--- config.mk ---
export PLATFORM = ihp-sg13g2
export DESIGN_NAME = mips_decode_exec
export DESIGN_NICKNAME = d
export VERILOG_FILES = /design/src/rtl/mips_decode_exec.sv
export SDC_FILE = /design/constraint.sdc
export NUM_CORES = 1
export LEC_CHECK = 0
export BUFFER_PORTS_ARGS = -buffer_cell sg13g2_buf_4
export CAP_MARGIN = 20
export CELL_PAD_IN_SITES_DETAIL_PLACEMENT = 0
export CELL_PAD_IN_SITES_GLOBAL_PLACEMENT = 1
export CORE_MARGIN = 20
export CORE_UTILIZATION = 50
export CTS_CLUSTER_SIZE = 5
export DETAILED_ROUTE_END_ITERATION = 16
export GPL_TIMING_DRIVEN = 0
export HOLD_SLACK_MARGIN = 0.05
export PLACE_DENSITY_LB_ADDON = 0.1
export SLEW_MARGIN = 40
export SYNTH_ARGS = -nofsm -noshare
export SYNTH_HDL_FRONTEND = slang
export SYNTH_SLANG_ARGS = --single-unit
--- constraint.sdc ---
create_clock -name clk -period 5.25 [get_ports clk]
set_input_delay 0.7875 -clock clk [delete_from_list [all_inputs] [get_ports clk]]
set_output_delay 0.7875 -clock clk [all_outputs]
set_load 0.03 [all_outputs]
--- src/rtl/mips_decode_exec.sv ---
// Decode-and-execute slice of the single-cycle MIPS core: control decode, immediate
// extension, operand selection and ALU, with every output registered.
module mips_decode_exec #(
  parameter int XLEN = 32
) (
  input  logic            clk,
  input  logic            rst,
  input  logic            en,
  input  logic [31:0]     instr,
  input  logic [XLEN-1:0] rs_data,
  input  logic [XLEN-1:0] rt_data,
  output logic [XLEN-1:0] alu_out,
  output logic            zero,
  output logic [XLEN-1:0] imm_ext,
  output logic [4:0]      alu_op,
  output logic [1:0]      reg_dst,
  output logic [1:0]      mem2reg,
  output logic            reg_wr,
  output logic            mem_wr
);

  localparam logic [4:0] ALU_ADD = 5'd0, ALU_SUB = 5'd1, ALU_AND = 5'd2, ALU_OR = 5'd3,
                         ALU_XOR = 5'd4, ALU_NOR = 5'd5, ALU_SLT = 5'd6, ALU_SLTU = 5'd7,
                         ALU_SLL = 5'd8, ALU_SRL = 5'd9, ALU_SRA = 5'd10;

  logic [5:0]      op, funct;
  logic [4:0]      alu_op_c;
  logic [1:0]      reg_dst_c, mem2reg_c, src_a;
  logic            reg_wr_c, mem_wr_c, src_b, ext_sign;
  logic [XLEN-1:0] imm_c, opa, opb, res;
  logic [4:0]      sh;

  assign op    = instr[31:26];
  assign funct = instr[5:0];

  always_comb begin
    alu_op_c  = ALU_ADD;
    reg_dst_c = 2'd0;
    mem2reg_c = 2'd0;
    reg_wr_c  = 1'b0;
    mem_wr_c  = 1'b0;
    src_a     = 2'd0;
    src_b     = 1'b0;
    ext_sign  = 1'b1;
    case (op)
      6'h00: begin
        reg_dst_c = 2'd1;
        reg_wr_c  = 1'b1;
        case (funct)
          6'h20, 6'h21: alu_op_c = ALU_ADD;
          6'h22, 6'h23: alu_op_c = ALU_SUB;
          6'h24: alu_op_c = ALU_AND;
          6'h25: alu_op_c = ALU_OR;
          6'h26: alu_op_c = ALU_XOR;
          6'h27: alu_op_c = ALU_NOR;
          6'h2A: alu_op_c = ALU_SLT;
          6'h2B: alu_op_c = ALU_SLTU;
          6'h00: begin alu_op_c = ALU_SLL; src_a = 2'd2; end
          6'h02: begin alu_op_c = ALU_SRL; src_a = 2'd2; end
          6'h03: begin alu_op_c = ALU_SRA; src_a = 2'd2; end
          6'h04: alu_op_c = ALU_SLL;
          6'h06: alu_op_c = ALU_SRL;
          6'h07: alu_op_c = ALU_SRA;
          default: begin  // jr and unknown funct: no side effects
            reg_dst_c = 2'd0;
            reg_wr_c  = 1'b0;
          end
        endcase
      end
      6'h08, 6'h09: begin reg_wr_c = 1'b1; src_b = 1'b1; end
      6'h0A: begin alu_op_c = ALU_SLT;  reg_wr_c = 1'b1; src_b = 1'b1; end
      6'h0B: begin alu_op_c = ALU_SLTU; reg_wr_c = 1'b1; src_b = 1'b1; end
      6'h0C: begin alu_op_c = ALU_AND; reg_wr_c = 1'b1; src_b = 1'b1; ext_sign = 1'b0; end
      6'h0D: begin alu_op_c = ALU_OR;  reg_wr_c = 1'b1; src_b = 1'b1; ext_sign = 1'b0; end
      6'h0E: begin alu_op_c = ALU_XOR; reg_wr_c = 1'b1; src_b = 1'b1; ext_sign = 1'b0; end
      6'h0F: begin alu_op_c = ALU_SLL; reg_wr_c = 1'b1; src_a = 2'd1; src_b = 1'b1; end
      6'h23: begin mem2reg_c = 2'd1; reg_wr_c = 1'b1; src_b = 1'b1; end
      6'h2B: begin mem_wr_c = 1'b1; src_b = 1'b1; end
      6'h04, 6'h05: alu_op_c = ALU_SUB;
      6'h03: begin reg_dst_c = 2'd2; mem2reg_c = 2'd2; reg_wr_c = 1'b1; end
      default: ;
    endcase
    // sll r0,r0,0 decodes as an R-type write; the nop must not disturb r0 or memory
    if (instr == 32'h0) begin
      reg_wr_c = 1'b0;
      mem_wr_c = 1'b0;
    end
  end

  assign imm_c = ext_sign ? {{(XLEN-16){instr[15]}}, instr[15:0]}
                          : {{(XLEN-16){1'b0}}, instr[15:0]};

  always_comb begin
    case (src_a)
      2'd0:    opa = rs_data;
      2'd1:    opa = XLEN'(16);
      2'd2:    opa = {{(XLEN-5){1'b0}}, instr[10:6]};
      default: opa = '0;
    endcase
  end

  assign opb = src_b ? imm_c : rt_data;
  assign sh  = opa[4:0];

  always_comb begin
    case (alu_op_c)
      ALU_ADD:  res = opa + opb;
      ALU_SUB:  res = opa - opb;
      ALU_AND:  res = opa & opb;
      ALU_OR:   res = opa | opb;
      ALU_XOR:  res = opa ^ opb;
      ALU_NOR:  res = ~(opa | opb);
      ALU_SLT:  res = {{(XLEN-1){1'b0}}, ($signed(opa) < $signed(opb))};
      ALU_SLTU: res = {{(XLEN-1){1'b0}}, (opa < opb)};
      ALU_SLL:  res = opb << sh;
      ALU_SRL:  res = opb >> sh;
      ALU_SRA:  res = $signed(opb) >>> sh;
      default:  res = '0;
    endcase
  end

  always_ff @(posedge clk or posedge rst) begin
    if (rst) begin
      alu_out <= '0;
      zero    <= 1'b0;
      imm_ext <= '0;
      alu_op  <= '0;
      reg_dst <= '0;
      mem2reg <= '0;
      reg_wr  <= 1'b0;
      mem_wr  <= 1'b0;
    end else if (en) begin
      alu_out <= res;
      zero    <= (res == '0);
      imm_ext <= imm_c;
      alu_op  <= alu_op_c;
      reg_dst <= reg_dst_c;
      mem2reg <= mem2reg_c;
      reg_wr  <= reg_wr_c;
      mem_wr  <= mem_wr_c;
    end
  end

endmodule

==> flow_summary_export.csv, run 1 <==
group,metric,value,unit
final_layout,fin_cells,2608,
global_routing,overflow,0,
drt,drtIter0Drc,2161,
global_routing,grt_pass1_wl,152600,um
sta,period_share,0.9964,
critical_path,path_common_cell,"buf_2",
synth,ys_top_cells_by_count,"nand2_1 (229), o21ai_1 (221), nor2_1 (216)",
drt,drtPass1Iterations,7,
critical_path,worstPathMaxFanout,8,
sta,hold_violations,0,
synth,synth_area_leaders,"dfrbpq_1 (11%), mux4_1 (9.3%), mux2_1 (7.7%)",
clock_tree,cts_hold_buf,0,
synth,yosys.area.top_type,"dfrbpq_1",
status,violations,"fanout limit",
sta,max_slew_margin,0.5841,
global_routing,grt_usage,0.1902,
drt,ant_nets,0,
floorplan,row_count,59,
critical_path,slowest_delay,0.28,ns
clock_tree,clock_sinks,59,
final_layout,layout-drive-gt1-share,0.1449,
synth,synth_cell_types,38,
place,post-place-ws,-0.9885,ns
drt,avgViaCountPerCell,7.702,
power,leakage,1421,nW
floorplan,io_pins,175,
floorplan,dieArea,72260,um^2
critical_path,slowest_stage,"nor4_1",
synth,ys_seq_area_frac,0.1104,
place,io_buffers,135,
synth,synth_flop_cell,"dfrbpq_1",
final_layout,syn_to_final_growth,17.60,%
synth,synth_top_area_share,0.1104,
power,peakVddDrop,0.003863,V
place,dpl.cell_count,2552,
power,power_density,91.74,nW/um^2
sta,drv_fanout,1,
final_layout,multi_input_area,19690,um^2
synth,avgSynthCellArea,11.75,um^2
floorplan,die_height,268.8,um
final_layout,fillers,2990,
critical_path,critPathCaptureType,"flop",
sta,skew,0,ns
min_path,hold_class,"flop to flop",
clock_tree,clock_latency,0.30,ns
place,hpwl,91470,um
synth,synth-seq-cells,59,
final_layout,nets,2704,
drt,wl_per_cell,41.56,um
critical_path,startpoint_type,"primary input",
sta,setup_viol,0,
floorplan,fp.dieW,268.8,um
global_routing,grt_max_degree,17,
sta,setup_slack,0.01878,ns
power,power,2.824,mW
global_routing,antenna_found_initial,0,
place,gp_congestion,0.6918,
clock_tree,clock_path_buffers,2,
critical_path,crit_type,"primary input to flop",
final_layout,n_antenna_cell,0,
drt,drc,0,
floorplan,num_tap_cells,0,
drt,drt-total-wl,108400,um
critical_path,critical_path_required,5.41,ns
floorplan,core_area,50960,um^2
global_routing,grt_pass1_vias,18566,
synth,synth_area,26180,um^2
synth,yosysMostFrequentCell,"nand2_1",
status,status,"complete, but fails checks",
clock_tree,cts_buffers,17,
clock_tree,cts-root-buf,"buf_8",
floorplan,start_util,0.5137,
critical_path,critPathArrivalTime,5.39,ns
sta,post-route-min-period,5.231,ns
clock_tree,clkTransAtPathRegs,0.03,ns
sta,finalMaxSlewViolations,0,
sta,timing.fmax,0.1912,GHz
drt,vias,20087,
flow_run,drv_cap,0,
synth,synthCells,2227,
synth,yosysWarningCount,1,
final_layout,seq_area,2890,um^2
clock_tree,cts_tree,"built",
synth,syn_nets,2326,
sta,tightestPinTransition,1.043,ns
clock_tree,ctsHtreeMaxLevel,4,
-- layout make-up --
cell class	instances	share of cell area
multi-input combinational	1754	0.6396
timing repair buffer	359	0.1216
inverter	58	0.01025
tie	1	0.0002357
buffer	355	0.1091
clock inverter	5	0.0008840
sequential	59	0.09388
clock buffer	17	0.02434
-- registers in the layout (all words and copies together), names as in the netlist --
| signal | flops |
|---|---|
| mem2reg | 1 |
| alu_out | 32 |
| reg_wr | 1 |
| zero | 1 |
| mem_wr | 1 |
| reg_dst | 2 |
| imm_ext | 17 |
| alu_op | 4 |
-- power by group --
group | switching, mW | internal (mW)
Combinational | 0.866 | 0.588
Clock | 0.189 | 0.458
Sequential | 0.0282 | 0.694
-- final timing paths --
check,from,endpoint,slack (ns),depth (start not counted)
worst min register to register,reg_dst[0],reg_dst[0],0.29,2
min in group asynchronous,rst,alu_out[6],0.98,3
worst max register to register,imm_ext[30],imm_ext[30],4.63,3
max in group asynchronous,rst,alu_out[14],3.55,6
worst min-delay path,reg_dst[0],reg_dst[0],0.29,2
worst max-delay path,instr[30],zero,0.02,29
-- layout by cell type, fill, tap and decap left out, drive strengths merged --
cell / n
tielo: 1
or2: 27
nand4: 26
or3: 11
a22oi: 73
a21o: 41
nor2b: 24
nand2: 233
inv: 63
buf: 731
o21ai: 221
nor2: 218
nand2b: 33
and3: 20
mux4: 64
and2: 77
mux2: 111
nand3b: 15
a21oi: 187
or4: 8
nand3: 85
xor2: 15
dfrbpq: 59
and4: 14
xnor2: 41
nor4: 42
nor3: 66
a221oi: 102
-- what timing repair did --
| item | in CTS | in global routing |
|---|---|---|
| hold endpoints to repair | 0 | 0 |
| gates resized for setup | 15 | 39 |
| pin swaps | 6 | 18 |
| setup endpoints to repair | 6 | 5 |
| setup buffers | 10 | 24 |
-- cells by family (layout without fill, tap and decap cells) --
logic type	Yosys count	in the layout	share of synthesized area
other	1	1	0.0002773
buffers and inverters	413	794	0.1401
AOI/OAI and AO/OA	624	624	0.2487
DFF	59	59	0.1104
muxes	175	175	0.1701
xor gates and xnor gates	56	56	0.03105
and+or+nand+nor	899	899	0.2993
-- metal layers --
metal,vias up,global-route usage,wire length [um]
Metal2,9353,0.4277,42750
Metal1,8789,-,-
Metal4,151,0.04943,17220
Metal5,-,0.002893,1532
Metal3,1794,0.2989,46910
-- through the flow --
| step | util | setup TNS, ns | hold slack (ns) | cell area (um^2) |
|---|---|---|---|---|
| global placement | 0.5522 | 0 | 0.2788 | 28140 |
| global route | 0.6042 | -0.04871 | 0.3139 | 30790 |
| floorplan | - | 0 | 0.3541 | 26180 |
| finish | 0.6042 | 0 | 0.2946 | 30790 |
| detailed placement | 0.5793 | -4.251 | 0.2832 | 29520 |
| CTS | 0.5971 | 0 | 0.2961 | 30430 |
-- critical path, delay by kind of cell --
kind	cells	cell delay [ns]
multiplexers	1	0.17
AO/OA/AOI/OAI	4	0.56
AND/OR/NAND/NOR	11	1.97
buffers and inverters	13	1.90
No activity file was read; power rests on OpenSTA's default activity.
==> run 2, diff against run 1 <==
--- a/config.mk
+++ b/config.mk
@@ -5,10 +5,12 @@
 export SDC_FILE = /design/constraint.sdc
 export NUM_CORES = 1
 export LEC_CHECK = 0
+export ABC_CLOCK_PERIOD_IN_PS = 5250
 export BUFFER_PORTS_ARGS = -buffer_cell sg13g2_buf_4
 export CAP_MARGIN = 20
 export CELL_PAD_IN_SITES_DETAIL_PLACEMENT = 0
 export CELL_PAD_IN_SITES_GLOBAL_PLACEMENT = 1
+export CORE_ASPECT_RATIO = 1.5
 export CORE_MARGIN = 20
 export CORE_UTILIZATION = 50
 export CTS_CLUSTER_SIZE = 5
==> flow_summary_export.csv, run 2 (synthesis gave the netlist of run 1 again) <==
group,metric,value,unit
min_path,holdPathStages,2,
floorplan,core_area,51390,um^2
place,io_buffers,135,
sta,finalMaxSlewViolations,0,
drt,wl_per_cell,42.05,um
global_routing,grt_usage,0.1945,
critical_path,rrSetupSlack,4.79,ns
final_layout,mostFrequentLayoutCells,"buf_1 (375), nand2_1 (224), o21ai_1 (221), nor2_1 (216), buf_4 (185)",
min_path,whs_endpoint,"mem2reg[0]",
power,power_density,91.69,nW/um^2
final_layout,fin_cells,2604,
clock_tree,clock_path_buffers,2,
clock_tree,clock_latency,0.29,ns
floorplan,fp.dieW,226.8,um
sta,drv_fanout,1,
floorplan,die_height,320.2,um
global_routing,grt_max_degree,17,
clock_tree,cts-root-buf,"buf_8",
sta,tightestPinTransition,0.5905,ns
sta,period_share,0.9847,
global_routing,grt_pass1_vias,18640,
min_path,hold_class,"flop to flop",
drt,drt-total-wl,109500,um
sta,skew,0,ns
global_routing,overflow,0,
critical_path,ff2ff_path_depth,2,
clock_tree,cts_hold_buf,0,
drt,drtPass1Iterations,5,
drt,metal3WireLength,39620,um
final_layout,top_register,"alu_out",
critical_path,critical_path_required,5.40,ns
sta,timing.fmax,0.1934,GHz
final_layout,largest_reg_flops,32,
floorplan,start_util,0.5094,
drt,avgViaCountPerCell,7.757,
clock_tree,clkTransAtPathRegs,0.03,ns
critical_path,crit_type,"primary input to flop",
drt,vias,20199,
drt,routed.top_layer,"Metal5",
status,violations,"fanout limit",
drt,wl_metal4,25450,um
power,power,2.819,mW
final_layout,nets,2700,
flow_run,drv_cap,0,
critical_path,slowest_delay,0.31,ns
drt,wl_metal2,44030,um
clock_tree,cts_tree,"built",
clock_tree,cts_buffers,17,
global_routing,antenna_found_initial,0,
power,leakage,1452,nW
final_layout,layout-drive-gt1-share,0.1459,
final_layout,syn_to_final_growth,17.43,%
final_layout,n_antenna_cell,0,
critical_path,path_common_cell,"buf_1",
critical_path,r2r_start,"imm_ext[30]",
clock_tree,clock_sinks,59,
status,status,"complete, but fails checks",
sta,post-route-min-period,5.170,ns
final_layout,reg_top3,"alu_out (32), imm_ext (17), alu_op (4)",
floorplan,io_pins,175,
critical_path,startpoint_type,"primary input",
sta,rsz0062_at_grt,"false",
clock_tree,ctsHtreeMaxLevel,4,
drt,drtIter0Drc,2507,
sta,setup_viol,0,
floorplan,dieArea,72640,um^2
sta,max_slew_margin,0.7645,
critical_path,critPathArrivalTime,5.32,ns
critical_path,slowest_stage,"a221oi_1",
drt,ant_nets,0,
critical_path,r2r_end,"imm_ext[30]",
place,hpwl,93910,um
final_layout,mostFrequentLayoutCell,"buf_1",
global_routing,grt_pass1_wl,154000,um
critical_path,worstPathMaxFanout,8,
drt,drc,0,
power,peakVddDrop,0.002703,V
critical_path,critPathCaptureType,"flop",
place,gp_congestion,0.6911,
floorplan,num_tap_cells,0,
floorplan,row_count,73,
sta,whs,0.2977,ns
place,dpl.cell_count,2553,
min_path,worstHoldStart,"mem2reg[0]",
sta,hold_violations,0,
[run 2: changes by cell type in the layout (fill, tap and decap cells not counted), sizes merged]
cell  previous run  this run
buf            731       727
[run 2: cell type report]
class / count / area, um^2
Clock buffer: 17 / 749.3
Sequential cell: 59 / 2890
Multi-Input combinational cell: 1754 / 19680
Timing Repair Buffer: 355 / 3721
Tie cell: 1 / 7.258
Buffer: 355 / 3351
Clock inverter: 5 / 27.22
Inverter: 58 / 315.7
Fill cell: 3027 / 20650
[run 2: worst max path at each step]
stage,from,end,slack (ns),cells past startpoint
2_1_floorplan,instr[28],zero,1.40,25
3_3_place_gp,instr[26],zero,0.17,22
3_5_place_dp,instr[30],zero,-1.0,30
4_1_cts,instr[31],zero,0.0004,31
5_1_grt,instr[30],zero,0.001,29
6_report,instr[30],zero,0.08,29
[run 2: report_power, final]
group | internal (mW) | switching, mW
combinational | 0.593 | 0.870
sequential | 0.694 | 0.0294
clock | 0.458 | 0.173
total | 1.75 | 1.07
[run 2: layer usage]
layer,up-vias,global-route usage
Metal1,8786,-
Metal2,9455,0.4623
Metal3,1882,0.2469
Metal4,76,0.1041
Metal5,-,0
[run 2: timing repair]
action,CTS,global route
setup buffers,18,11
endpoints found under the hold margin,0,0
endpoints found under the setup margin,5,6
resized for setup,17,34
pin swaps,8,8
[run 2: worst max-delay path, delay by kind of cell]
family	cells	cell delay, ns
compound gates	5	0.87
buf+inv	15	2.21
simple gates	9	1.43
[run 2: through the flow]
step / worst slack (ns) / util / instance area [um^2] / TNS [ns]
floorplan: 1.395 / - / 26180 / 0
global placement: 0.1716 / 0.5475 / 28140 / 0
detailed placement: -0.9963 / 0.5745 / 29520 / -4.592
CTS: 0.0003553 / 0.5947 / 30560 / 0
global route: 0.001244 / 0.5982 / 30740 / 0
finish: 0.08020 / 0.5982 / 30740 / 0
==> run 3, diff against run 2 <==
--- a/config.mk
+++ b/config.mk
@@ -8,16 +8,14 @@
 export ABC_CLOCK_PERIOD_IN_PS = 5250
 export BUFFER_PORTS_ARGS = -buffer_cell sg13g2_buf_4
 export CAP_MARGIN = 20
-export CELL_PAD_IN_SITES_DETAIL_PLACEMENT = 0
-export CELL_PAD_IN_SITES_GLOBAL_PLACEMENT = 1
 export CORE_ASPECT_RATIO = 1.5
 export CORE_MARGIN = 20
-export CORE_UTILIZATION = 50
+export CORE_UTILIZATION = 55
 export CTS_CLUSTER_SIZE = 5
 export DETAILED_ROUTE_END_ITERATION = 16
 export GPL_TIMING_DRIVEN = 0
 export HOLD_SLACK_MARGIN = 0.05
-export PLACE_DENSITY_LB_ADDON = 0.1
+export PLACE_DENSITY = 0.74
 export SLEW_MARGIN = 40
 export SYNTH_ARGS = -nofsm -noshare
 export SYNTH_HDL_FRONTEND = slang
==> flow_summary_export.csv, run 3 (synthesis gave the netlist of run 1 again) <==
group,metric,value,unit
status,status,"complete, but fails checks",
status,violations,"fanout limit",
sta,skew,0,ns
min_path,hold_class,"flop to flop",
floorplan,num_tap_cells,0,
critical_path,critPathCaptureType,"flop",
global_routing,overflow,0,
floorplan,start_util,0.5651,
critical_path,startpoint_type,"primary input",
final_layout,largest_reg_flops,32,
clock_tree,cts-root-buf,"buf_8",
critical_path,critical_path_required,5.43,ns
place,gp_congestion,0.7129,
sta,hold_violations,0,
final_layout,mostFrequentLayoutCell,"buf_1",
sta,setup_viol,0,
place,post-place-ws,-0.9722,ns
global_routing,grt_usage,0.2031,
drt,wl_metal2,40480,um
global_routing,grt_max_degree,17,
global_routing,grt_pass1_wl,148000,um
drt,drc,0,
drt,drtPass1Iterations,5,
global_routing,grt_pass1_vias,18324,
sta,timing.fmax,0.1924,GHz
global_routing,antenna_found_initial,0,
critical_path,rrSetupSlack,4.69,ns
power,leakage,1155,nW
clock_tree,ctsHtreeMaxLevel,4,
sta,drv_fanout,1,
drt,wl_metal4,26490,um
sta,max_slew_margin,0.7741,
drt,drtIter0Drc,2489,
critical_path,critPathArrivalTime,5.38,ns
place,io_buffers,135,
final_layout,syn_to_final_growth,16.89,%
final_layout,reg_top3,"alu_out (32), imm_ext (17), alu_op (4)",
critical_path,critPathLaunch,"instr[3]",
sta,rsz0062_at_grt,"false",
critical_path,r2r_start,"imm_ext[30]",
sta,whs,0.2943,ns
place,postPlaceCellArea,29520,um^2
drt,ant_nets,0,
final_layout,layout-drive-gt1-share,0.1416,
clock_tree,clock_sinks,59,
place,hpwl,90380,um
final_layout,top_register,"alu_out",
final_layout,mostFrequentLayoutCells,"buf_1 (374), nand2_1 (225), o21ai_1 (221), nor2_1 (216)",
drt,wl_per_cell,40.72,um
floorplan,dieArea,67010,um^2
floorplan,io_pins,175,
sta,post-route-min-period,5.198,ns
critical_path,crit_type,"primary input to flop",
final_layout,final_area,30600,um^2
clock_tree,cts_tree,"built",
floorplan,row_count,69,
power,peakVddDrop,0.005459,V
sta,setup_slack,0.05178,ns
power,power_density,92.16,nW/um^2
clock_tree,clkTransAtPathRegs,0.03,ns
drt,drt-total-wl,105500,um
clock_tree,clock_latency,0.31,ns
sta,tightestPinTransition,0.5664,ns
final_layout,n_antenna_cell,0,
flow_run,drv_cap,0,
critical_path,worstPathMaxFanout,8,
floorplan,fp.dieW,218.1,um
floorplan,core_area,46320,um^2
sta,fin_setup_tns,0,ns
floorplan,die_height,307.2,um
drt,avgViaCountPerCell,7.815,
clock_tree,cts_buffers,17,
drt,metal3WireLength,37980,um
clock_tree,clock_path_buffers,2,
sta,period_share,0.9901,
drt,vias,20257,
final_layout,nets,2688,
sta,finalMaxSlewViolations,0,
min_path,worstHoldStart,"alu_op[2]",
==> run 3: cell count changes in the layout (fill, tap and decap cells not counted), sizes merged <==
| cell | delta |
|---|---|
| buf | -12 |
==> run 3: worst max-delay path, stage by stage <==
cell	delay, ns
buf_4	0.06
buf_2	0.12
nor2_1	0.16
and4_1	0.22
buf_8	0.10
a221oi_1	0.12
nor2_1	0.09
buf_2	0.22
buf_2	0.15
buf_1	0.29
buf_2	0.20
buf_1	0.30
buf_2	0.21
buf_2	0.21
o21ai_1	0.22
a21oi_1	0.12
o21ai_1	0.17
a22oi_1	0.13
nand3_1	0.31
nor4_1	0.20
and4_1	0.19
nand4_1	0.14
or4_1	0.24
nor4_2	0.14
nand4_1	0.12
o21ai_1	0.11
==> run 3: routing by layer <==
layer / global-route usage / share of wire
Metal5: 0.0009285 / 0.0055
Metal4: 0.1325 / 0.25
Metal3: 0.2542 / 0.36
Metal2: 0.4655 / 0.38
==> run 3: where the power goes <==
part           switching (mW)  internal, mW
registers              0.0287         0.694
clock network           0.200         0.459
logic                   0.854         0.583
total                    1.08          1.74
==> run 3: layout make-up <==
class | instances | area, um^2
plain buffers | 355 | 3351
clock buffers | 17 | 749.3
clock inverters | 5 | 27.22
fillers | 2580 | 15720
inverters | 58 | 315.7
multi-input cells | 1754 | 19670
flip-flops and latches | 59 | 2890
tie cells | 1 | 7.258
repair buffers | 343 | 3589
==> run 3: stage by stage <==
step	utilization	power, mW	cells
after floorplan	-	1.593	2227
after global placement	0.6074	2.019	2362
after detailed placement	0.6372	2.089	2552
after CTS	0.6571	2.767	2583
after global routing	0.6606	2.930	2592
final	0.6606	2.820	2592
==> run 3: worst paths after layout <==
path                                to  cells after the start
setup / recovery                  zero                     26
hold / removal               alu_op[2]                      2
setup reg to reg           imm_ext[30]                      3
hold reg to reg              alu_op[2]                      2
max in group asynchronous    alu_op[1]                      5
min in group asynchronous   alu_out[5]                      3
==> run 3: what timing repair did <==
item,CTS,global route
setup endpoints to repair,4,5
pin swaps,6,3
hold buffers,0,0
resized for setup,15,26
setup buffers,9,9
endpoints found under the hold margin,0,0
